Note: the PDK is modified. The flow below ran on ASAP7 with modified .lib files, in which the cells' delays, pin capacitances and power were randomly rescaled. The results are therefore not those of the original ASAP7. The other PDK files (.lef, .gds, wire RC) are unchanged.

## config.mk

```make
export PLATFORM = asap7
export DESIGN_NAME = xbar_master_interface
export DESIGN_NICKNAME = d
export VERILOG_FILES = /design/src/rtl/xbar_master_interface.sv
export SDC_FILE = /design/constraint.sdc
export NUM_CORES = 1
export LEC_CHECK = 0
export BC_NLDM_LIB_FILES = /design/modified/asap7sc7p5t_AO_RVT_FF_nldm_211120.lib /design/modified/asap7sc7p5t_INVBUF_RVT_FF_nldm_220122.lib /design/modified/asap7sc7p5t_OA_RVT_FF_nldm_211120.lib /design/modified/asap7sc7p5t_SIMPLE_RVT_FF_nldm_211120.lib /design/modified/asap7sc7p5t_SEQ_RVT_FF_nldm_220123.lib
export BUFFER_PORTS_ARGS = -buffer_cell BUFx2_ASAP7_75t_R
export CAP_MARGIN = 5
export CORE_MARGIN = 2
export CORE_UTILIZATION = 40
export CORNER = BC
export DETAILED_ROUTE_END_ITERATION = 8
export PLACE_DENSITY = 0.74
export SYNTH_ARGS = -nofsm -noshare
export SYNTH_HDL_FRONTEND = slang
export SYNTH_SLANG_ARGS = --single-unit
```

## constraint.sdc

```tcl
# times in ps, capacitances in fF
create_clock -name ACLK -period 1140 [get_ports ACLK]
set_clock_uncertainty 5 [all_clocks]
set_input_delay 171 -clock ACLK [delete_from_list [all_inputs] [get_ports ACLK]]
set_output_delay 171 -clock ACLK [all_outputs]
set_load 5 [all_outputs]
```

## src/rtl/xbar_master_interface.sv

```systemverilog
// Outer-slave port of an AXI crossbar: round-robin AR/AW arbitration over masters,
// W routing locked to the AW owner, and R/B return steering by the ID prefix.
module xbar_master_interface #(
    parameter int ID_WIDTH          = 4,
    parameter int IDS_WIDTH         = 8,
    parameter int ADDR_WIDTH        = 32,
    parameter int LEN_WIDTH         = 4,
    parameter int SIZE_WIDTH        = 3,
    parameter int DATA_WIDTH        = 32,
    parameter int STRB_WIDTH        = 4,
    parameter int masters           = 2,
    parameter int i_am_slave_number = 0,
    localparam int MW = (masters > 1) ? $clog2(masters) : 1,
    localparam int AP = ID_WIDTH + ADDR_WIDTH + LEN_WIDTH + SIZE_WIDTH + 2,
    localparam int WP = DATA_WIDTH + STRB_WIDTH + 1,
    localparam int RP = ID_WIDTH + DATA_WIDTH + 3,
    localparam int BP = ID_WIDTH + 2,
    localparam int HW = IDS_WIDTH - ID_WIDTH
) (
    input  logic                              ACLK,
    input  logic                              ARESET,
    input  logic [masters-1:0]                AR_REQ_M,
    input  logic [masters-1:0][MW-1:0]        AR_DEST_M,
    input  logic [masters-1:0][AP-1:0]        AR_PAYLOAD_M,
    output logic [masters-1:0]                AR_GRANT_M,
    input  logic [masters-1:0]                AW_REQ_M,
    input  logic [masters-1:0][MW-1:0]        AW_DEST_M,
    input  logic [masters-1:0][AP-1:0]        AW_PAYLOAD_M,
    output logic [masters-1:0]                AW_GRANT_M,
    input  logic [masters-1:0]                W_REQ_M,
    input  logic [masters-1:0][WP-1:0]        W_PAYLOAD_M,
    output logic [masters-1:0]                W_GRANT_M,
    output logic                              R_VALID_X,
    input  logic [masters-1:0]                R_READY_X,
    output logic [MW-1:0]                     R_DEST_X,
    output logic [RP-1:0]                     R_PAYLOAD_X,
    output logic                              B_VALID_X,
    input  logic [masters-1:0]                B_READY_X,
    output logic [MW-1:0]                     B_DEST_X,
    output logic [BP-1:0]                     B_PAYLOAD_X,
    output logic [IDS_WIDTH-1:0]              ARID_S,
    output logic [ADDR_WIDTH-1:0]             ARADDR_S,
    output logic [LEN_WIDTH-1:0]              ARLEN_S,
    output logic [SIZE_WIDTH-1:0]             ARSIZE_S,
    output logic [1:0]                        ARBURST_S,
    output logic                              ARVALID_S,
    input  logic                              ARREADY_S,
    output logic [IDS_WIDTH-1:0]              AWID_S,
    output logic [ADDR_WIDTH-1:0]             AWADDR_S,
    output logic [LEN_WIDTH-1:0]              AWLEN_S,
    output logic [SIZE_WIDTH-1:0]             AWSIZE_S,
    output logic [1:0]                        AWBURST_S,
    output logic                              AWVALID_S,
    input  logic                              AWREADY_S,
    output logic [DATA_WIDTH-1:0]             WDATA_S,
    output logic [STRB_WIDTH-1:0]             WSTRB_S,
    output logic                              WLAST_S,
    output logic                              WVALID_S,
    input  logic                              WREADY_S,
    input  logic [IDS_WIDTH-1:0]              RID_S,
    input  logic [DATA_WIDTH-1:0]             RDATA_S,
    input  logic [1:0]                        RRESP_S,
    input  logic                              RLAST_S,
    input  logic                              RVALID_S,
    output logic                              RREADY_S,
    input  logic [IDS_WIDTH-1:0]              BID_S,
    input  logic [1:0]                        BRESP_S,
    input  logic                              BVALID_S,
    output logic                              BREADY_S
);

    typedef enum logic [1:0] {W_IDLE, W_ACTIVE, W_LAST} w_state_t;

    w_state_t          r_wstate;
    logic [MW-1:0]     r_ar_ptr, r_aw_ptr, r_w_owner;
    logic [masters-1:0] w_ar_elig, w_aw_elig;
    logic [MW:0]       w_ar_pick, w_aw_pick;
    logic [MW-1:0]     w_ar_idx, w_aw_idx;
    logic              w_ar_go, w_aw_go, w_w_go;
    logic [AP-1:0]     w_ar_pl, w_aw_pl;
    logic [WP-1:0]     w_w_pl;
    logic [HW-1:0]     w_r_hi, w_b_hi;
    logic              w_r_keep, w_b_keep;

    // Returns {found, index}; search starts at ptr and wraps.
    function automatic logic [MW:0] rr_pick(input logic [masters-1:0] req, input logic [MW-1:0] ptr);
        logic [MW:0] res;
        int unsigned k;
        res = '0;
        for (int unsigned i = 0; i < masters; i++) begin
            k = 32'(ptr) + i;
            if (k >= masters) k = k - masters;
            if (!res[MW] && req[MW'(k)]) res = {1'b1, MW'(k)};
        end
        return res;
    endfunction

    function automatic logic [MW-1:0] rr_next(input logic [MW-1:0] idx);
        return (32'(idx) == masters - 1) ? '0 : idx + 1'b1;
    endfunction

    for (genvar g = 0; g < masters; g++) begin : g_elig
        assign w_ar_elig[g] = AR_REQ_M[g] & (AR_DEST_M[g] == MW'(i_am_slave_number));
        assign w_aw_elig[g] = AW_REQ_M[g] & (AW_DEST_M[g] == MW'(i_am_slave_number));
    end

    assign w_ar_pick = rr_pick(w_ar_elig, r_ar_ptr);
    assign w_aw_pick = rr_pick(w_aw_elig, r_aw_ptr);
    assign w_ar_idx  = w_ar_pick[MW-1:0];
    assign w_aw_idx  = w_aw_pick[MW-1:0];
    assign w_ar_pl   = AR_PAYLOAD_M[w_ar_idx];
    assign w_aw_pl   = AW_PAYLOAD_M[w_aw_idx];
    assign w_w_pl    = W_PAYLOAD_M[r_w_owner];

    assign w_ar_go = ~ARESET & w_ar_pick[MW] & (~ARVALID_S | ARREADY_S);
    assign w_aw_go = ~ARESET & w_aw_pick[MW] & (~AWVALID_S | AWREADY_S) & (r_wstate == W_IDLE);
    assign w_w_go  = ~ARESET & (r_wstate == W_ACTIVE) & W_REQ_M[r_w_owner] & (~WVALID_S | WREADY_S);

    always_comb begin
        AR_GRANT_M = '0;
        AW_GRANT_M = '0;
        W_GRANT_M  = '0;
        if (w_ar_go) AR_GRANT_M[w_ar_idx]  = 1'b1;
        if (w_aw_go) AW_GRANT_M[w_aw_idx]  = 1'b1;
        if (w_w_go)  W_GRANT_M[r_w_owner]  = 1'b1;
    end

    always_ff @(posedge ACLK or posedge ARESET) begin
        if (ARESET) begin
            ARVALID_S <= 1'b0;
            ARID_S    <= '0;
            ARADDR_S  <= '0;
            ARLEN_S   <= '0;
            ARSIZE_S  <= '0;
            ARBURST_S <= '0;
            r_ar_ptr  <= '0;
        end else if (w_ar_go) begin
            ARVALID_S <= 1'b1;
            ARID_S    <= IDS_WIDTH'({w_ar_idx, w_ar_pl[AP-1 -: ID_WIDTH]});
            {ARADDR_S, ARLEN_S, ARSIZE_S, ARBURST_S} <= w_ar_pl[AP-ID_WIDTH-1:0];
            r_ar_ptr  <= rr_next(w_ar_idx);
        end else if (ARREADY_S) begin
            ARVALID_S <= 1'b0;
        end
    end

    // AW register, W register and the W ownership FSM share one process so the
    // AW grant and the W lock are updated together.
    always_ff @(posedge ACLK or posedge ARESET) begin
        if (ARESET) begin
            r_wstate  <= W_IDLE;
            r_w_owner <= '0;
            r_aw_ptr  <= '0;
            AWVALID_S <= 1'b0;
            AWID_S    <= '0;
            AWADDR_S  <= '0;
            AWLEN_S   <= '0;
            AWSIZE_S  <= '0;
            AWBURST_S <= '0;
            WVALID_S  <= 1'b0;
            WDATA_S   <= '0;
            WSTRB_S   <= '0;
            WLAST_S   <= 1'b0;
        end else begin
            if (w_aw_go) begin
                AWVALID_S <= 1'b1;
                AWID_S    <= IDS_WIDTH'({w_aw_idx, w_aw_pl[AP-1 -: ID_WIDTH]});
                {AWADDR_S, AWLEN_S, AWSIZE_S, AWBURST_S} <= w_aw_pl[AP-ID_WIDTH-1:0];
                r_aw_ptr  <= rr_next(w_aw_idx);
            end else if (AWREADY_S) begin
                AWVALID_S <= 1'b0;
            end

            if (w_w_go) begin
                WVALID_S <= 1'b1;
                {WDATA_S, WSTRB_S, WLAST_S} <= w_w_pl;
            end else if (WREADY_S) begin
                WVALID_S <= 1'b0;
            end

            case (r_wstate)
                W_IDLE: begin
                    if (w_aw_go) begin
                        r_wstate  <= W_ACTIVE;
                        r_w_owner <= w_aw_idx;
                    end
                end
                W_ACTIVE: begin
                    if (w_w_go && w_w_pl[0]) r_wstate <= W_LAST;
                end
                W_LAST: begin
                    if (WVALID_S && WREADY_S && WLAST_S) r_wstate <= W_IDLE;
                end
                default: r_wstate <= W_IDLE;
            endcase
        end
    end

    // The whole ID prefix is checked so out-of-range destinations are dropped.
    assign w_r_hi   = RID_S[IDS_WIDTH-1:ID_WIDTH];
    assign w_b_hi   = BID_S[IDS_WIDTH-1:ID_WIDTH];
    assign w_r_keep = 32'(w_r_hi) < 32'(masters);
    assign w_b_keep = 32'(w_b_hi) < 32'(masters);
    assign RREADY_S = ~R_VALID_X | (R_READY_X[R_DEST_X] & R_VALID_X);
    assign BREADY_S = ~B_VALID_X | (B_READY_X[B_DEST_X] & B_VALID_X);

    always_ff @(posedge ACLK or posedge ARESET) begin
        if (ARESET) begin
            R_VALID_X   <= 1'b0;
            R_DEST_X    <= '0;
            R_PAYLOAD_X <= '0;
        end else if (RVALID_S && RREADY_S) begin
            R_VALID_X   <= w_r_keep;
            R_DEST_X    <= RID_S[ID_WIDTH +: MW];
            R_PAYLOAD_X <= {RID_S[ID_WIDTH-1:0], RDATA_S, RRESP_S, RLAST_S};
        end else if (R_READY_X[R_DEST_X]) begin
            R_VALID_X   <= 1'b0;
        end
    end

    always_ff @(posedge ACLK or posedge ARESET) begin
        if (ARESET) begin
            B_VALID_X   <= 1'b0;
            B_DEST_X    <= '0;
            B_PAYLOAD_X <= '0;
        end else if (BVALID_S && BREADY_S) begin
            B_VALID_X   <= w_b_keep;
            B_DEST_X    <= BID_S[ID_WIDTH +: MW];
            B_PAYLOAD_X <= {BID_S[ID_WIDTH-1:0], BRESP_S};
        end else if (B_READY_X[B_DEST_X]) begin
            B_VALID_X   <= 1'b0;
        end
    end

endmodule

```

## asap7_excerpts/config.mk

```make
# From asap7/config.mk (excerpt)
# A value set with ?= is a default, which the design's own settings replace.
export DONT_USE_CELLS          = *x1p*_ASAP7* *xp*_ASAP7*
export DONT_USE_CELLS          += SDF* ICG*
export MIN_ROUTING_LAYER       ?= M2
export MIN_CLK_ROUTING_LAYER   ?= M4
export MAX_ROUTING_LAYER       ?= M7
```

## asap7_excerpts/tech.lef

```lef
# From asap7/lef/asap7_tech_1x_201209.lef (excerpt)
LAYER M2
  TYPE ROUTING ;
  DIRECTION HORIZONTAL ;
  WIDTH 0.018 ;
  PITCH 0.045 0.036 ;
END M2
LAYER M3
  TYPE ROUTING ;
  DIRECTION VERTICAL ;
  PITCH 0.036 ;
  WIDTH 0.018 ;
END M3
LAYER M4
  TYPE ROUTING ;
  DIRECTION HORIZONTAL ;
  PITCH 0.048 ;
  WIDTH 0.024 ;
END M4
LAYER M5
  TYPE ROUTING ;
  DIRECTION VERTICAL ;
  PITCH 0.048 ;
  WIDTH 0.024 ;
END M5
LAYER M6
  TYPE ROUTING ;
  DIRECTION HORIZONTAL ;
  PITCH 0.064 ;
  WIDTH 0.032 ;
END M6
LAYER M7
  TYPE ROUTING ;
  DIRECTION VERTICAL ;
  PITCH 0.064 ;
  WIDTH 0.032 ;
  TYPE ROUTING ;
  DIRECTION VERTICAL ;
END M7
# From asap7/lef/asap7sc7p5t_28_R_1x_220121a.lef (excerpt)
SITE asap7sc7p5t
  CLASS CORE ;
  SIZE 0.054 BY 0.270 ;
END asap7sc7p5t
```

## asap7_excerpts/setRC.tcl

```tcl
# From asap7/setRC.tcl (excerpt)
# Resistance in kohm and capacitance in fF, per um of wire. Final timing uses extracted values instead.
set_layer_rc -layer M2 -resistance 4.62311E-02 -capacitance 1.84542E-01
set_layer_rc -layer M3 -resistance 3.63251E-02 -capacitance 1.53955E-01
set_layer_rc -layer M4 -resistance 2.03083E-02 -capacitance 1.89434E-01
set_layer_rc -layer M5 -resistance 1.93005E-02 -capacitance 1.71593E-01
set_layer_rc -layer M6 -resistance 1.18619E-02 -capacitance 1.76146E-01
set_layer_rc -layer M7 -resistance 1.25311E-02 -capacitance 1.47030E-01
set_wire_rc -signal -resistance 3.23151E-02 -capacitance 1.73323E-01
set_wire_rc -clock -resistance 5.13971E-02 -capacitance 1.44549E-01
```

## asap7_excerpts/modified/cells.lib

```liberty
/* modified .lib (not the original values) */
/* Excerpt of the modified library that the flow read. Cells: for some kinds of gate, the type with
   the most total area after synthesis of run 1. It also covers part of the worst setup path after
   layout of run 1. Delay tables are given for some arcs of that path, cut to the rows and columns
   near its slews and loads. The other tables are samples, cut to their first index points. All
   files have the units and conditions of the first. Other cells, attributes and tables are omitted.
   */
/* /design/modified/asap7sc7p5t_AO_RVT_FF_nldm_211120.lib (modified) */
library (asap7sc7p5t_AO_RVT_FF_nldm_211120) {
  delay_model : table_lookup;
  capacitive_load_unit (1,ff);
  leakage_power_unit : "1pW";
  time_unit : "1ps";
  voltage_unit : "1V";
  input_threshold_pct_fall : 50;
  input_threshold_pct_rise : 50;
  nom_voltage : 0.77;
  output_threshold_pct_fall : 50;
  output_threshold_pct_rise : 50;
  slew_lower_threshold_pct_fall : 10;
  slew_lower_threshold_pct_rise : 10;
  slew_upper_threshold_pct_fall : 90;
  slew_upper_threshold_pct_rise : 90;
  lu_table_template (delay_template_7x7_x1) {
    variable_1 : input_net_transition;
    variable_2 : total_output_net_capacitance;
  }
  cell (AO222x2_ASAP7_75t_R) {
    area : 0.17496;
    leakage_power () {
      value : 110.889;
    }
    pin (Y) {
      direction : output;
      function : "(A1 * A2) + (B1 * B2) + (C1 * C2)";
    }
    pin (A1) {
      direction : input;
      capacitance : 0.605889;
    }
    pin (A2) {
      direction : input;
      capacitance : 0.572096;
    }
    pin (B1) {
      direction : input;
      capacitance : 0.602091;
    }
    pin (B2) {
      direction : input;
      capacitance : 0.556143;
    }
    pin (C1) {
      direction : input;
      capacitance : 0.645839;
    }
    pin (C2) {
      direction : input;
      capacitance : 0.603259;
    }
  }
  cell (AOI21x1_ASAP7_75t_R) {
    area : 0.11664;
    pin (Y) {
      direction : output;
      function : "(!A1 * !B) + (!A2 * !B)";
      timing () {
        related_pin : "A1";
        timing_sense : negative_unate;
        timing_type : combinational;
        cell_fall (delay_template_7x7_x1) {
          index_1 ("160, 320");
          index_2 ("11.52, 23.04");
          values ( \
            "60.7646, 90.9049", \
            "78.1542, 117.259" \
          );
        }
      }
    }
    pin (A1) {
      direction : input;
      capacitance : 1.22739;
    }
    pin (A2) {
      direction : input;
      capacitance : 1.07887;
    }
    pin (B) {
      direction : input;
      capacitance : 1.2292;
    }
  }
}
/* /design/modified/asap7sc7p5t_INVBUF_RVT_FF_nldm_220122.lib (modified) */
library (asap7sc7p5t_INVBUF_RVT_FF_nldm_211120) {
  lu_table_template (delay_template_7x7_x1) {
    variable_1 : input_net_transition;
    variable_2 : total_output_net_capacitance;
  }
  power_lut_template (power_template_7x7_x1) {
    variable_1 : input_transition_time;
    variable_2 : total_output_net_capacitance;
  }
  cell (BUFx2_ASAP7_75t_R) {
    area : 0.0729;
    leakage_power () {
      value : 76.5412;
    }
    pin (Y) {
      direction : output;
      function : "A";
      timing () {
        related_pin : "A";
        timing_sense : positive_unate;
        timing_type : combinational;
        cell_rise (delay_template_7x7_x1) {
          index_1 ("5, 10");
          index_2 ("1.44, 2.88, 5.76, 11.52");
          values ( \
            "8.59811, 10.1477, 12.8954, 18.0946", \
            "9.63125, 11.1769, 13.9263, 19.1245" \
          );
        }
      }
    }
    pin (A) {
      direction : input;
      capacitance : 0.519338;
    }
  }
  cell (INVx1_ASAP7_75t_R) {
    area : 0.04374;
    leakage_power () {
      value : 20.5482;
    }
    pin (Y) {
      direction : output;
      function : "!A";
      timing () {
        related_pin : "A";
        timing_sense : negative_unate;
        timing_type : combinational;
        cell_rise (delay_template_7x7_x1) {
          index_1 ("80, 160");
          index_2 ("11.52, 23.04, 46.08");
          values ( \
            "49.5456, 74.668, 124.405", \
            "66.8953, 97.6213, 148.486" \
          );
        }
      }
      internal_power () {
        related_pin : "A";
        rise_power (power_template_7x7_x1) {
          index_1 ("5, 10, 20");
          index_2 ("0.72, 1.44");
          values ( \
            "0.152992, 0.157567", \
            "0.147305, 0.150059", \
            "0.149291, 0.150367" \
          );
        }
      }
    }
    pin (A) {
      direction : input;
      capacitance : 0.834134;
    }
  }
}
/* /design/modified/asap7sc7p5t_OA_RVT_FF_nldm_211120.lib (modified) */
library (asap7sc7p5t_OA_RVT_FF_nldm_211120) {
  lu_table_template (delay_template_7x7_x1) {
    variable_1 : input_net_transition;
    variable_2 : total_output_net_capacitance;
  }
  power_lut_template (power_template_7x7_x1) {
    variable_1 : input_transition_time;
    variable_2 : total_output_net_capacitance;
  }
  cell (OA21x2_ASAP7_75t_R) {
    area : 0.10206;
    leakage_power () {
      value : 103.002;
    }
    pin (Y) {
      direction : output;
      function : "(A1 * B) + (A2 * B)";
      timing () {
        related_pin : "A1";
        timing_sense : positive_unate;
        timing_type : combinational;
        cell_rise (delay_template_7x7_x1) {
          index_1 ("5, 10");
          index_2 ("1.44, 2.88");
          values ( \
            "8.67905, 10.0833", \
            "9.49003, 10.8946" \
          );
        }
      }
      internal_power () {
        related_pin : "B";
        when : "(!A1 * A2)";
        rise_power (power_template_7x7_x1) {
          index_1 ("5, 10");
          index_2 ("1.44, 2.88");
          values ( \
            "0.234366, 0.245212", \
            "0.227998, 0.238124" \
          );
        }
      }
    }
    pin (A1) {
      direction : input;
      capacitance : 0.587439;
    }
    pin (A2) {
      direction : input;
      capacitance : 0.616065;
    }
    pin (B) {
      direction : input;
      capacitance : 0.604505;
    }
  }
}
/* /design/modified/asap7sc7p5t_SIMPLE_RVT_FF_nldm_211120.lib (modified) */
library (asap7sc7p5t_SIMPLE_RVT_FF_nldm_250407) {
  lu_table_template (delay_template_7x7) {
    variable_1 : input_net_transition;
    variable_2 : total_output_net_capacitance;
  }
  cell (AND2x2_ASAP7_75t_R) {
    area : 0.08748;
    pin (Y) {
      direction : output;
      function : "(A * B)";
      timing () {
        related_pin : "B";
        timing_sense : positive_unate;
        timing_type : combinational;
        cell_rise (delay_template_7x7) {
          index_1 ("80, 160, 320");
          index_2 ("1.44, 2.88, 5.76");
          values ( \
            "21.1617, 23.2129, 26.7171", \
            "25.4915, 27.7153, 31.3094", \
            "30.2867, 32.8212, 36.7075" \
          );
        }
      }
    }
    pin (A) {
      direction : input;
      capacitance : 0.520285;
    }
    pin (B) {
      direction : input;
      capacitance : 0.53085;
    }
  }
  cell (AND4x1_ASAP7_75t_R) {
    area : 0.10206;
    cell_leakage_power : 43.2028;
    leakage_power () {
      value : 43.2028;
    }
    pin (Y) {
      direction : output;
      function : "(A * B * C * D)";
    }
    pin (A) {
      direction : input;
      capacitance : 0.604983;
    }
    pin (B) {
      direction : input;
      capacitance : 0.56475;
    }
    pin (C) {
      direction : input;
      capacitance : 0.563142;
    }
    pin (D) {
      direction : input;
      capacitance : 0.579652;
    }
  }
  cell (NAND2x1_ASAP7_75t_R) {
    area : 0.08748;
    cell_leakage_power : 62.7996;
    leakage_power () {
      value : 62.7996;
    }
    pin (Y) {
      direction : output;
      function : "(!A) + (!B)";
      timing () {
        related_pin : "A";
        timing_sense : negative_unate;
        timing_type : combinational;
        cell_rise (delay_template_7x7) {
          index_1 ("5, 10, 20");
          index_2 ("0.72, 1.44");
          values ( \
            "4.96316, 6.24461", \
            "6.01215, 7.30125", \
            "7.86835, 9.40218" \
          );
        }
      }
    }
    pin (A) {
      direction : input;
      capacitance : 1.0574;
    }
    pin (B) {
      direction : input;
      capacitance : 1.05894;
    }
  }
  cell (NOR2x1_ASAP7_75t_R) {
    area : 0.08748;
    cell_leakage_power : 22.4777;
    leakage_power () {
      value : 22.4777;
    }
    pin (Y) {
      direction : output;
      function : "(!A * !B)";
    }
    pin (A) {
      direction : input;
      capacitance : 1.37269;
    }
    pin (B) {
      direction : input;
      capacitance : 1.39128;
    }
  }
  cell (NOR3x1_ASAP7_75t_R) {
    area : 0.16038;
    pin (Y) {
      direction : output;
      function : "(!A * !B * !C)";
      timing () {
        related_pin : "A";
        timing_sense : negative_unate;
        timing_type : combinational;
        cell_rise (delay_template_7x7) {
          index_1 ("5, 10, 20");
          index_2 ("23.04, 46.08");
          values ( \
            "48.0188, 92.1433", \
            "49.0641, 93.2296", \
            "51.2586, 95.4526" \
          );
        }
      }
    }
    pin (A) {
      direction : input;
      capacitance : 1.80839;
    }
    pin (B) {
      direction : input;
      capacitance : 1.75958;
    }
    pin (C) {
      direction : input;
      capacitance : 1.71007;
    }
  }
  cell (OR4x1_ASAP7_75t_R) {
    area : 0.10206;
    cell_leakage_power : 43.7057;
    leakage_power () {
      value : 43.7057;
    }
    pin (Y) {
      direction : output;
      function : "(A) + (B) + (C) + (D)";
      timing () {
        related_pin : "A";
        timing_sense : positive_unate;
        timing_type : combinational;
        cell_rise (delay_template_7x7) {
          index_1 ("5, 10");
          index_2 ("0.72, 1.44");
          values ( \
            "5.6387, 6.80294", \
            "6.44437, 7.61001" \
          );
        }
      }
    }
    pin (A) {
      direction : input;
      capacitance : 0.643791;
    }
    pin (B) {
      direction : input;
      capacitance : 0.601372;
    }
    pin (C) {
      direction : input;
      capacitance : 0.600087;
    }
    pin (D) {
      direction : input;
      capacitance : 0.617834;
    }
  }
  cell (TIEHIx1_ASAP7_75t_R) {
    area : 0.04374;
    cell_leakage_power : 0.735119;
    leakage_power () {
      value : 0.735119;
    }
    pin (H) {
      direction : output;
      function : "1";
    }
  }
}
/* /design/modified/asap7sc7p5t_SEQ_RVT_FF_nldm_220123.lib (modified) */
library (asap7sc7p5t_SEQ_RVT_FF_nldm_220123) {
  lu_table_template (delay_template_7x7) {
    variable_1 : input_net_transition;
    variable_2 : total_output_net_capacitance;
  }
  power_lut_template (passive_power_template_7x1) {
    variable_1 : input_transition_time;
  }
  cell (DFFASRHQNx1_ASAP7_75t_R) {
    area : 0.37908;
    leakage_power () {
      value : 158.257;
    }
    pin (QN) {
      direction : output;
      function : "IQN";
      timing () {
        related_pin : "CLK";
        timing_sense : non_unate;
        timing_type : rising_edge;
        cell_fall (delay_template_7x7) {
          index_1 ("5, 10");
          index_2 ("23.04, 46.08");
          values ( \
            "64.778, 99.6144", \
            "65.7599, 100.584" \
          );
        }
      }
    }
    pin (CLK) {
      direction : input;
      capacitance : 0.583656;
      internal_power () {
        when : "(!D * !RESETN * !SETN * !QN)";
        rise_power (passive_power_template_7x1) {
          index_1 ("5, 10");
          values ( \
            "0.29436, 0.290101" \
          );
        }
      }
    }
    pin (D) {
      direction : input;
      capacitance : 0.723178;
    }
    pin (RESETN) {
      direction : input;
      capacitance : 0.931374;
    }
    pin (SETN) {
      direction : input;
      capacitance : 1.35077;
    }
    ff (IQN,IQNN) {
      clear : "!SETN";
      clocked_on : "CLK";
      next_state : "!D";
      preset : "!RESETN";
    }
  }
}
```

Results with the modified .lib:
## Word level (Yosys, flattened, before mapping)

Cells that the tools add are included.

- Flip-flop bits (word level): 186
- Output and inout bits: 195
- Input bits: 328

- $lt $le $gt $ge: 18
- Bitwise gates (word level): 29
- $add $sub $neg: 8
- Reductions and logical operators: 20
- Equality and inequality tests: 5
- Multiplexer cells: 53

Operators with widths:

| operator | number |
|---|---|
| 2-to-1 mux 45 bit | 4 |
| 2-to-1 mux 37 bit | 2 |
| 2-to-1 mux 1 bit | 33 |
| 2-to-1 mux 2 bit | 10 |
| < comparator 1 x 2 -> 1 bit (second input constant) | 9 |
| bitwise AND 1 bit | 14 |
| logical AND 1 bit | 10 |
| NOT 1 bit | 10 |
| nonzero test 2 bit | 5 |
| < comparator 4 x 2 -> 1 bit (second input constant) | 2 |
| case mux 2 bit (3 select lines) | 1 |
| OR 1 bit | 5 |
| adder 1 x 1 -> 2 bit (second input constant) | 2 |
| greater-or-equal comparator 1 x 2 -> 1 bit (second input constant) | 2 |
| greater-or-equal comparator 2 bit (second input constant) | 2 |
| != test 2 bit (second input constant) | 2 |
| subtractor 1 bit (second input constant) | 4 |
| demux 1 bit (select 1 bit) | 3 |
| greater-or-equal comparator 1 bit (second input constant) | 3 |
| AND reduction 3 bit | 1 |
| adder 1 bit (second input constant) | 2 |
| == test 2 x 1 -> 1 bit (second input constant) | 1 |
| == test 2 bit (second input constant) | 1 |
| logical NOT 1 bit | 2 |
| 3 further kinds | 3 |

## Logic depth before layout (Yosys ltp)

Gate-level depths: netlist of run 1.

- Depth after elaboration: 13
- Mapped depth: 6
- Gate-level depth less buffers: 4

## Least setup slack after synthesis of run 1

OpenSTA, ideal clock, no wires.

- Kind: input -> output
- Start point: input ARESET
- End point: output AW_GRANT_M[0]
- Data arrival time: 456.0 ps
- Path slack: 508.0 ps
- Data required time: 964.0 ps
- Stages: 5
- Cell sequence: INVx2 AND3x2 AND4x1 BUFx6f BUFx12f

- Word-level cells in the longest chain between the ends: 5

RTL lines:

| item | RTL line | text |
|---|---|---|
| start, declared | 21 | `input logic ARESET,` |
| NOT 1 bit | 116 | `assign w_aw_go = ~ARESET & w_aw_pick[MW] & (~AWVALID_S \| AWREADY_S) & (r_wstate == W_IDLE);` |
| bitwise AND 1 bit (3 in a row) | 116 |  |
| 2-to-1 mux 2 bit | 124 | `if (w_aw_go) AW_GRANT_M[w_aw_idx] = 1'b1;` |
| end, declared | 29 | `output logic [masters-1:0] AW_GRANT_M,` |

No other way between the ends.

## Worst setup path after layout of run 1

- Start point: register r_w_owner
- End point: output W_GRANT_M[1]

- Word-level cells in the longest chain between the ends: 5
- Elaborated cells between the ends (all ways): 10
- Classes of those cells: order compare (2); mux (5); bitwise (2); reduce/logical (1)

RTL lines:

| item | RTL line | text |
|---|---|---|
| start, declared | 75 | `logic [MW-1:0] r_ar_ptr, r_aw_ptr, r_w_owner;` |
| start signal, assigned | 185 | `r_w_owner <= w_aw_idx;` |
| < comparator 1 x 2 -> 1 bit (implied by the code), or another cell as far along | 125 | `if (w_w_go) W_GRANT_M[r_w_owner] = 1'b1;` |
| logical AND 1 bit (implied by the code) / 2-to-1 mux 1 bit (equally long branches) | 125, 117 |  |
| 2-to-1 mux 1 bit (implied by the code) / bitwise AND 1 bit (equally long branches) | 125, 117 |  |
| demux 1 bit (select 1 bit) / bitwise AND 1 bit (equally long branches) | 125, 117 |  |
| 2-to-1 mux 2 bit (*) | 125 |  |
| end, declared | 32 | `output logic [masters-1:0] W_GRANT_M,` |

Mark *: on every way between the ends. The rest lies on a longest branch, timed or not. The select of a mux whose other input is x is not followed.

## Use of the excerpt's cells after synthesis of run 1

Cells by type:

| library cell | number | area (um^2) |
|---|---|---|
| DFFASRHQNx1 | 185 | 70.130 |
| OA21x2 | 84 | 8.573 |
| INVx1 | 191 | 8.354 |
| AO222x2 | 45 | 7.873 |
| BUFx2 | 75 | 5.468 |
| AND4x1 | 46 | 4.695 |
| OR4x1 | 40 | 4.082 |
| AND2x2 | 45 | 3.937 |
| NAND2x1 | 9 | 0.787 |
| AOI21x1 | 5 | 0.583 |
| NOR2x1 | 4 | 0.350 |
| NOR3x1 | 1 | 0.160 |
| TIEHIx1 | 1 | 0.044 |
| types not in the excerpt (20) | 161 | 17.948 |
| all cells | 892 | 132.984 |

## Worst setup path after layout of run 1, arc by arc

With extracted wires. A load is pins plus wire; the timer also models wire resistance, so a delay can differ from the table's value at that load.

- Kind: register -> output
- Clock arrival at the launching flip-flop: 39.2 ps

Arc by arc:

| library cell | arc | edge in and out | input wire delay (ps) | input slew (ps) | output load (fF) | cell delay (ps) | output arrival (ps) |
|---|---|---|---|---|---|---|---|
| DFFASRHQNx1 | CLK->QN | rise->fall | 0.0 | 8.9 | 28.71 | 67.3 | 106.5 |
| INVx1 | A->Y | fall->rise | 6.3 | 109.4 | 32.27 | 99.4 | 212.2 |
| AOI21x1 | A1->Y | rise->fall | 8.0 | 179.9 | 15.17 | 71.0 | 291.3 |
| BUFx16f | A->Y | fall->fall | 0.7 | 105.6 | 20.53 | 24.1 | 316.0 |
| NOR3x1 | A->Y | fall->rise | 3.4 | 16.1 | 30.50 | 59.8 | 379.2 |
| AND2x2 | B->Y | rise->rise | 6.1 | 151.5 | 0.54 | 23.6 | 408.9 |
| BUFx2 | A->Y | rise->rise | 0.0 | 7.7 | 5.28 | 12.6 | 421.5 |

- Data arrival time: 422.2 ps
- Data required time: 964.0 ps
- Path slack: 541.8 ps

Results with the modified .lib:
==> flow_metrics.env, run 1 <==
export IMPL_status="complete, no violations"
export IMPL_intPower_w=0.000392
export IMPL_numCtsBuffers=17
export IMPL_drive_gt1_share_pct=47.3
export IMPL_finalPower_w=0.000607
export IMPL_cp_end_kind="output pin"
export IMPL_viasPerCell=7.14
export IMPL_wl_m3_mm=1.95
export IMPL_start_kind="register"
export IMPL_fin_crit_ps=598
export IMPL_max_stage_delay_ps=99
export IMPL_postCtsResizedCells=0
export IMPL_yosysUniqueCellTypes=33
export IMPL_synthCells=892
export IMPL_cp_data_arrival_time_ps=422
export IMPL_fmax_mhz=1670
export IMPL_crit_family="buffers and inverters"
export IMPL_cts_buffer_depth=2
export IMPL_ir_drop_mv=1.26
export IMPL_p_per_area_nw_per_um2=3320
export IMPL_hpwl_mm=3.71
export IMPL_yosys_most_used_dff="DFFASRHQNx1"
export IMPL_slowest_stage="INVx1"
export IMPL_clk_pin_slew_worst_paths_ps=10
export IMPL_slew_headroom_pct=9.44
export IMPL_io_buffers=516
export IMPL_rsz0062_at_grt="false"
export IMPL_fin_crit_sh_pct=52.5
export IMPL_synth_top_cell_area_share_pct=52.7
export IMPL_wl_per_cell_um=2.83
export IMPL_nets=1861
export IMPL_area_growth_pct=37.3
export IMPL_syn_avg_cell_area_um2=0.149
export IMPL_setup_tns_ps=0
export IMPL_first_pass_iters=4
export IMPL_switching_share_pct=35.3
export IMPL_startpoint="r_w_owner"
export IMPL_grt_pass1_wl_mm=6.84
export IMPL_grt_max_degree=120
export IMPL_critPathCapture="W_GRANT_M[1]"
export IMPL_pin_count=523
export IMPL_cp_num_buf_inv=3
export IMPL_yosys_area_top_type="DFFASRHQNx1"
export IMPL_wl_mm=4.75
export IMPL_drcViolationCount=0
export IMPL_crit_chain="INVx1, AOI21x1, BUFx16f, NOR3x1, AND2x2, BUFx2"
export IMPL_path_class="reg2out"
export IMPL_wl_m2_mm=1.47
export IMPL_cts_tree="built"
export IMPL_n_antenna_cell=0
export IMPL_p_sw_w=0.000214
export IMPL_fill_cells=1688
export IMPL_setup_ws_ps=542
export IMPL_m4_length_um=850
export IMPL_grt_ovfl_total=0
export IMPL_synthArstFlopShare_pct=100
export IMPL_cts_max_level=4
export IMPL_reg2reg_slack_ps=757
export IMPL_pwr_share_clk_pct=41.0
export IMPL_clock_latency_ps=41
export IMPL_start_util_pct=41.1
export IMPL_rows=66
export IMPL_hold_path_class="reg2reg"
export IMPL_finalHoldViolations=0
export IMPL_p_comb_share_pct=28.3
export IMPL_r2r_end="WDATA_S[10]"
export IMPL_reg2reg_depth=5
export IMPL_fin_cells=1678
export IMPL_regToRegStartpoint="r_w_owner"
export IMPL_die_w_um=22.2
export IMPL_synth_area_leaders="DFFASRHQNx1 (53%), OA21x2 (6.4%), INVx1 (6.3%), AO222x2 (5.9%), AO21x1 (5.7%)"
export IMPL_root_buffer="BUFx4"
export IMPL_drt_iter0_drc=436
export IMPL_setup_viol=0
export IMPL_final_max_slew_violation_count=0
export IMPL_max_cap_violations=0
export IMPL_crit_path_max_fanout=41
export IMPL_die_h_um=22.2
export IMPL_p_leak_nw=72.6
export IMPL_cts_sinks=185
export IMPL_grt_pass1_vias=10800
export IMPL_cp_data_required_time_ps=964
export IMPL_core_um2=323
export IMPL_dp_cells=1646
export IMPL_gp_congestion=0.605
export IMPL_postLayoutCoreUtil_pct=56.5
export IMPL_cp_depth=6
export IMPL_cts_setup_buffers=0
export IMPL_num_vias=12000
export IMPL_grt_usage_pct=11.1
export IMPL_worstMarginPinSlew_ps=290
export IMPL_pre_cts_slack_ps=564
export IMPL_fp_dieArea_um2=494
export IMPL_synthesis_area_um2=133
export IMPL_seq_area_frac_synth_pct=52.7
export IMPL_yosysWarnings=1
export IMPL_ys_ff_latch=185
export IMPL_drtAntennaViolNets=0
export IMPL_power_frac_seq_pct=30.7
export IMPL_holdBufCountCts=0
-- logic make-up after synthesis --
logic type             synth area share [%]
flip-flops                             52.7
AND/OR/NAND/NOR                        11.2
AO/OA/AOI/OAI                          24.5
other                                0.0658
buffers and inverters                  11.5
-- cells in the final DEF, fill, tap and decap left out, types with 2 or more instances in the layout --
master        synthesis  final
AND4x1               46     46
OA211x2               2      2
AO221x1              46     46
BUFx2                75    516
NAND2x1               9      9
AND3x1                2      2
BUFx10                0     16
BUFx6f                5      3
AO22x1                2      2
CKINVDCx5p33          0      2
INVx4                 0      4
AND2x2               45     45
BUFx3                 2      2
AO222x2              45     45
AO211x2               2      2
AO21x1               86     86
AOI21x1               5      5
TIELOx1               1      6
BUFx16f               0      5
INVx1               191    191
NOR2x1                4      4
OA21x2               84     84
OR4x1                40     40
DFFASRHQNx1         185    185
TIEHIx1               1    185
OR3x1                 2      2
-- final cells by class --
| class | count | area [µm²] | area share [%] |
|---|---|---|---|
| clock buffers | 25 | 5.12 | 2.80 |
| clock inverters | 7 | 1.09 | 0.599 |
| multi-input cells | 428 | 47.5 | 26.0 |
| repair buffers | 518 | 38.1 | 20.9 |
| tie cells | 191 | 8.35 | 4.58 |
| flip-flops and latches | 185 | 70.1 | 38.4 |
| well taps | 132 | 3.85 | 2.11 |
| inverters | 192 | 8.43 | 4.62 |
-- Yosys cell counts (4+ instances only) --
cell and number:
AO222x2 45, BUFx2 75, OR4x1 40, INVx1 191
BUFx6f 5, AND2x2 45, AO221x1 46, AND4x1 46
NOR2x1 4, AO21x1 86, NAND2x1 9, DFFASRHQNx1 185
OA21x2 84, AOI21x1 5
-- routing by layer --
metal	global-route usage [%]	share of wire (%)	vias up
M1	-	-	4190
M2	21.5	31	6239
M3	18.7	41	1208
M4	8.53	18	333
M5	6.76	9.9	8
M6	0	0	0
M7	0	0	-
-- power groups by stage --
| stage | Sequential (W) | Clock [W] | Combinational [W] |
|---|---|---|---|
| after floorplan | 0.000189 | 0 | 0.000109 |
| after global placement | 0.000189 | 0 | 0.000170 |
| after detailed placement | 0.000189 | 0 | 0.000172 |
| after CTS | 0.000186 | 0.000251 | 0.000172 |
| after global routing | 0.000187 | 0.000257 | 0.000179 |
| final | 0.000186 | 0.000249 | 0.000172 |
-- registers in the layout, summed over array words and instances, names as in the netlist, 2 cells and up --
signal,flops
ARSIZE_S,3
ARBURST_S,2
AWBURST_S,2
AWADDR_S,32
AWID_S,4
ARADDR_S,32
WDATA_S,32
B_PAYLOAD_X,6
WSTRB_S,4
ARLEN_S,4
R_PAYLOAD_X,39
AWSIZE_S,3
AWLEN_S,4
ARID_S,5
r_wstate,2
-- through the flow --
| step | cell area, µm² | hold slack (ps) |
|---|---|---|
| after global routing | 183 | 26.2 |
| after floorplan | 141 | 23.1 |
| final | 183 | 25.3 |
| after detailed placement | 176 | 25.3 |
| after CTS | 183 | 25.4 |
| after global placement | 176 | 24.6 |
-- worst reg2reg max path: stages, from the launching register on --
cell and delay (ps):
DFFASRHQNx1 67, INVx1 106, AOI21x1 79, BUFx16f 25, NOR3x1 63, OA21x2 30
-- worst min path at each step --
stage | from | to | cells after the start
after floorplan | r_aw_ptr | r_aw_ptr | 1
after global placement | WVALID_S | WVALID_S | 1
after detailed placement | WVALID_S | WVALID_S | 1
after CTS | WVALID_S | WVALID_S | 1
after global routing | WVALID_S | WVALID_S | 1
final | WVALID_S | WVALID_S | 1
Note: power is estimated with default switching activity, not from simulation.
==> run 2: changes to the inputs <==
ABC_AREA = 1   (was not set)
PLACE_DENSITY = 0.71   (was 0.74)
clock period = 590 ps   (was 1140 ps; I/O delays follow)
Results with the modified .lib:
==> flow_metrics.env, run 2 <==
export IMPL_status="finished, violations left"
export IMPL_violations="slew limit"
export IMPL_fp_dieArea_um2=592
export IMPL_ys_ff_latch=185
export IMPL_crit_path_max_fanout=47
export IMPL_cts_max_level=4
export IMPL_num_vias=12800
export IMPL_root_buffer="BUFx4"
export IMPL_cts_setup_buffers=0
export IMPL_pin_count=523
export IMPL_worstMarginPinSlew_ps=365
export IMPL_yosys_most_used_dff="DFFASRHQNx1"
export IMPL_layout_common_cells="BUFx2 (516), NAND2x1 (258), INVx1 (232)"
export IMPL_path_class="in2out"
export IMPL_p_per_area_nw_per_um2=10500
export IMPL_cts_buffer_depth=2
export IMPL_synth_common_cells="NAND2x1 (258), INVx1 (232), DFFASRHQNx1 (185)"
export IMPL_n_antenna_cell=0
export IMPL_yosysUniqueCellTypes=26
export IMPL_grt_pass1_vias=12000
export IMPL_final_max_slew_violation_count=41
export IMPL_holdBufCountCts=0
export IMPL_reg2reg_slack_ps=330
export IMPL_fin_crit_sh_pct=74.5
export IMPL_power_frac_seq_pct=27.5
export IMPL_cp_end_kind="output pin"
export IMPL_grt_max_degree=101
export IMPL_synth_most_common_cell="NAND2x1"
export IMPL_grt_pass1_wl_mm=6.93
export IMPL_p_leak_nw=94.2
export IMPL_max_cap_violations=0
export IMPL_setup_ws_ps=150
export IMPL_gp_congestion=0.585
export IMPL_drtAntennaViolNets=0
export IMPL_setup_tns_ps=0
export IMPL_m4_length_um=693
export IMPL_rows=74
export IMPL_p_comb_share_pct=52.1
export IMPL_regToRegStartpoint="r_wstate[0]"
export IMPL_setup_viol=0
export IMPL_rsz0062_at_grt="false"
export IMPL_max_stage_delay_ps=85
export IMPL_start_util_pct=40.9
export IMPL_cts_tree="built"
export IMPL_area_growth_pct=29.7
export IMPL_synthArstFlopShare_pct=100
export IMPL_drt_iter0_drc=246
export IMPL_r2r_end="r_w_owner"
export IMPL_fmax_mhz=2270
export IMPL_io_buffers=516
export IMPL_synth_top_cell_area_share_pct=42.4
export IMPL_hold_path_class="reg2reg"
export IMPL_pre_cts_slack_ps=171
export IMPL_synthesis_area_um2=165
export IMPL_min_from="r_ar_ptr"
export IMPL_drcViolationCount=0
export IMPL_synth_area_leaders="DFFASRHQNx1 (42%), NAND2x1 (14%), OAI21x1 (9.4%), INVx1 (6.1%), NAND2x2 (5.6%)"
export IMPL_cp_data_required_time_ps=497
export IMPL_reg2reg_depth=6
export IMPL_seq_area_frac_synth_pct=42.4
export IMPL_first_pass_iters=4
export IMPL_layout_commonest_cell="BUFx2"
export IMPL_grt_ovfl_total=0
export IMPL_drive_gt1_share_pct=42.2
export IMPL_hold_depth=1
export IMPL_die_w_um=24.3
export IMPL_intPower_w=0.00125
export IMPL_numCtsBuffers=17
export IMPL_core_um2=405
export IMPL_regMostFlops="R_PAYLOAD_X"
export IMPL_pwr_share_clk_pct=20.4
export IMPL_grt_usage_pct=9.34
export IMPL_hold_end="r_ar_ptr"
export IMPL_nets=2235
export IMPL_postCtsResizedCells=0
export IMPL_start_kind="primary input"
export IMPL_cp_num_buf_inv=4
export IMPL_crit_chain="BUFx2, INVx3, NAND2x1, NOR2x1, INVx2, NOR2x1, BUFx2"
export IMPL_yosysWarnings=1
export IMPL_cp_data_arrival_time_ps=346
export IMPL_p_sw_w=0.00101
export IMPL_wl_m3_mm=1.92
export IMPL_syn_avg_cell_area_um2=0.131
export IMPL_cts_sinks=185
export IMPL_finalHoldViolations=0
export IMPL_synthCells=1258
export IMPL_hpwl_mm=3.78
export IMPL_switching_share_pct=44.6
export IMPL_clk_pin_slew_worst_paths_ps=12
export IMPL_viasPerCell=6.21
export IMPL_wl_m2_mm=1.51
export IMPL_clock_latency_ps=43
export IMPL_ir_drop_mv=3.38
export IMPL_yosys_area_top_type="DFFASRHQNx1"
export IMPL_crit_family="buffers and inverters"
export IMPL_wl_per_cell_um=2.27
export IMPL_fin_crit_ps=440
export IMPL_die_h_um=24.3
export IMPL_largest_reg_flops=39
export IMPL_wl_mm=4.70
export IMPL_slowest_stage="INVx2"
export IMPL_slew_headroom_pct=-14.2
-- run 2: cell count changes after synthesis, moves of 41 or more --
| cell | previous run | this run |
|---|---|---|
| AO222x2 | 45 | 0 |
| AO221x1 | 46 | 0 |
| AND3x1 | 2 | 91 |
| NAND2x1 | 9 | 258 |
| OAI21x1 | 0 | 134 |
| AND4x1 | 46 | 0 |
| INVx1 | 191 | 232 |
| AO21x1 | 86 | 0 |
| NAND2x2 | 0 | 64 |
-- run 2: cell families (layout without fill, tap and decap cells) --
kind of cell	count (synthesis)	count (layout)	synth area share, %
buffers and inverters	323	796	11.3
AO/OA/AOI/OAI	223	223	15.0
AND/OR/NAND/NOR	525	525	31.3
flip-flops	185	185	42.4
other	2	191	0.0529
-- run 2: power by group through the flow --
stage | logic, W | registers, W | clock network [W]
3_3_place_gp | 0.00118 | 0.000628 | 0
6_report | 0.00118 | 0.000623 | 0.000461
5_1_grt | 0.00123 | 0.000630 | 0.000482
2_1_floorplan | 0.000921 | 0.000612 | 0
4_1_cts | 0.00119 | 0.000623 | 0.000468
3_5_place_dp | 0.00118 | 0.000630 | 0
-- run 2: layout make-up --
type,instances,area (µm²)
Clock buffer,20,4.16
Timing Repair Buffer,522,38.4
Tap cell,148,4.32
Clock inverter,12,1.75
Inverter,242,10.7
Sequential cell,185,70.1
Tie cell,191,8.35
Multi-Input combinational cell,748,76.6
Fill cell,2170,190
-- run 2: per-stage QoR --
stage	instance area, µm²	util [%]	instances	hold WS, ps	total power [W]
after floorplan	174	-	1447	18.0	0.00153
after global placement	208	51.5	2035	19.1	0.00181
after detailed placement	209	51.6	2036	18.9	0.00181
after CTS	215	53.0	2068	19.0	0.00228
after global routing	215	53.0	2068	20.1	0.00234
final	215	53.0	2068	18.9	0.00226
-- run 2: worst reg2reg max path, stage by stage (launching register included) --
cell         delay [ps]
DFFASRHQNx1          35
NAND2x1              12
NOR2x1               10
NAND2x2              44
INVx2                86
BUFx3                39
OA21x2               27
-- run 2: worst max-delay path by stage --
stage,slack [ps],from,to,cells after the start
floorplan,203,ARESET,AW_GRANT_M[0],8
global placement,170,ARESET,AR_GRANT_M[1],7
detailed placement,171,ARESET,AR_GRANT_M[1],7
CTS,172,ARESET,AR_GRANT_M[1],7
global route,140,ARESET,AR_GRANT_M[1],7
finish,150,ARESET,AR_GRANT_M[1],7
-- run 2: routing by layer --
metal | track usage [%] | share of wire [%]
M5 | 6.66 | 12
M7 | 0 | 0
M4 | 6.20 | 15
M3 | 16.0 | 41
M6 | 0 | 0
M2 | 18.0 | 32
==> run 3: changes to the inputs <==
clock period = 440 ps   (was 590 ps; I/O delays follow)
Results with the modified .lib:
==> flow_metrics.env, run 3 (same netlist as run 2, synthesis figures left out) <==
export IMPL_status="complete, no violations"
export IMPL_rsz0062_at_grt="false"
export IMPL_wl_mm=4.71
export IMPL_n_antenna_cell=0
export IMPL_drtAntennaViolNets=0
export IMPL_switching_share_pct=43.7
export IMPL_p_leak_nw=93.9
export IMPL_drcViolationCount=0
export IMPL_regMostFlops="R_PAYLOAD_X"
export IMPL_gp_congestion=0.587
export IMPL_fp_dieArea_um2=592
export IMPL_pwr_share_clk_pct=19.3
export IMPL_area_growth_pct=29.3
export IMPL_grt_ovfl_total=0
export IMPL_power_frac_seq_pct=27.9
export IMPL_numCtsBuffers=17
export IMPL_grt_pass1_vias=12100
export IMPL_final_max_slew_violation_count=0
export IMPL_pre_cts_slack_ps=158
export IMPL_wl_per_cell_um=2.27
export IMPL_rows=74
export IMPL_slew_headroom_pct=8.93
export IMPL_num_vias=12700
export IMPL_root_buffer="BUFx4"
export IMPL_start_kind="register"
export IMPL_cts_tree="built"
export IMPL_grt_usage_pct=9.39
export IMPL_wl_m3_mm=1.95
export IMPL_grt_pass1_wl_mm=6.97
export IMPL_max_cap_violations=0
export IMPL_finalHoldViolations=0
export IMPL_worstMarginPinSlew_ps=291
export IMPL_die_h_um=24.3
export IMPL_core_um2=405
export IMPL_cp_data_required_time_ps=369
export IMPL_setup_ws_ps=145
export IMPL_clk_pin_slew_worst_paths_ps=11
export IMPL_die_w_um=24.3
export IMPL_setup_tns_ps=0
export IMPL_layout_common_cells="BUFx2 (516), NAND2x1 (258), INVx1 (232)"
export IMPL_hpwl_mm=3.81
export IMPL_viasPerCell=6.15
export IMPL_fin_crit_ps=295
export IMPL_fmax_mhz=3380
export IMPL_pin_count=523
export IMPL_drt_iter0_drc=189
export IMPL_hold_path_class="reg2reg"
export IMPL_start_util_pct=40.9
export IMPL_grt_max_degree=90
export IMPL_cp_data_arrival_time_ps=224
export IMPL_clock_latency_ps=42
export IMPL_p_per_area_nw_per_um2=14000
export IMPL_crit_path_max_fanout=39
export IMPL_intPower_w=0.00168
export IMPL_top_layer="M6"
export IMPL_m4_length_um=694
export IMPL_drive_gt1_share_pct=42.4
export IMPL_ir_drop_mv=4.07
export IMPL_finalPower_w=0.00299
export IMPL_cts_setup_buffers=0
export IMPL_cts_sinks=185
export IMPL_p_comb_share_pct=52.8
export IMPL_setup_viol=0
export IMPL_fin_crit_sh_pct=67.1
export IMPL_cp_end_kind="output pin"
export IMPL_io_buffers=516
export IMPL_first_pass_iters=4
export IMPL_nets=2240
export IMPL_layout_commonest_cell="BUFx2"
export IMPL_postCtsResizedCells=0
export IMPL_postLayoutCoreUtil_pct=52.9
export IMPL_path_class="reg2out"
export IMPL_holdWs_ps=19.3
export IMPL_largest_reg_flops=39
export IMPL_holdBufCountCts=0
export IMPL_p_sw_w=0.00130
export IMPL_cts_buffer_depth=2
export IMPL_wl_m2_mm=1.48
export IMPL_cts_max_level=4
[run 3: changes by cell type in the layout (fill, tap and decap cells not counted)]
cell,delta
BUFx3,+10
INVx6,-5
BUFx6f,+3
INVx5,-3
BUFx16f,-2
INVx2,+2
CKINVDCx5p33,-1
CKINVDCx6p67,-1
INVx4,+1
[run 3: power groups by stage]
stage	Clock [W]	Combinational, W	Sequential [W]
global placement	0	0.00158	0.000842
finish	0.000576	0.00158	0.000835
global route	0.000603	0.00165	0.000844
CTS	0.000585	0.00159	0.000836
detailed placement	0	0.00159	0.000844
floorplan	0	0.00123	0.000821
[run 3: critical path, cell delays in order (launching register included)]
cell and delay, ps:
DFFASRHQNx1 66, NAND2x1 18, OAI21x1 8, NAND3x2 39
INVx1 19, NAND2x1 8, INVx1 5, BUFx2 12
[run 3: metrics by stage]
stage          cells  instance area, µm²
6_report        2072                 214
5_1_grt         2072                 214
4_1_cts         2072                 214
3_5_place_dp    2041                 209
3_3_place_gp    2041                 209
2_1_floorplan   1447                 174
[run 3: layout make-up]
class,count,area [µm²]
flip-flops and latches,185,70.1
fillers,2187,191
well taps,148,4.32
clock inverters,5,0.394
clock buffers,26,4.62
repair buffers,527,38.6
inverters,242,10.7
multi-input cells,748,76.6
tie cells,191,8.35
[run 3: path summary, 6_finish.rpt]
kind | depth (start not counted) | slack, ps | start | end
hold reg to reg | 1 | 19 | r_aw_ptr | r_aw_ptr
setup reg to reg | 6 | 200 | r_w_owner | WDATA_S[16]
max in group asynchronous | 3 | 250 | ARESET | ARADDR_S[18]
min in group asynchronous | 2 | 42 | ARESET | r_w_owner
setup / recovery | 7 | 145 | r_w_owner | W_GRANT_M[0]
hold / removal | 1 | 19 | r_aw_ptr | r_aw_ptr
[run 3: metal layers]
layer | vias up | GRT usage [%]
M4 | 369 | 6.42
M3 | 896 | 16.4
M6 | 0 | 0
M7 | - | 0
M5 | 6 | 6.60
M2 | 6564 | 17.7
M1 | 4899 | -
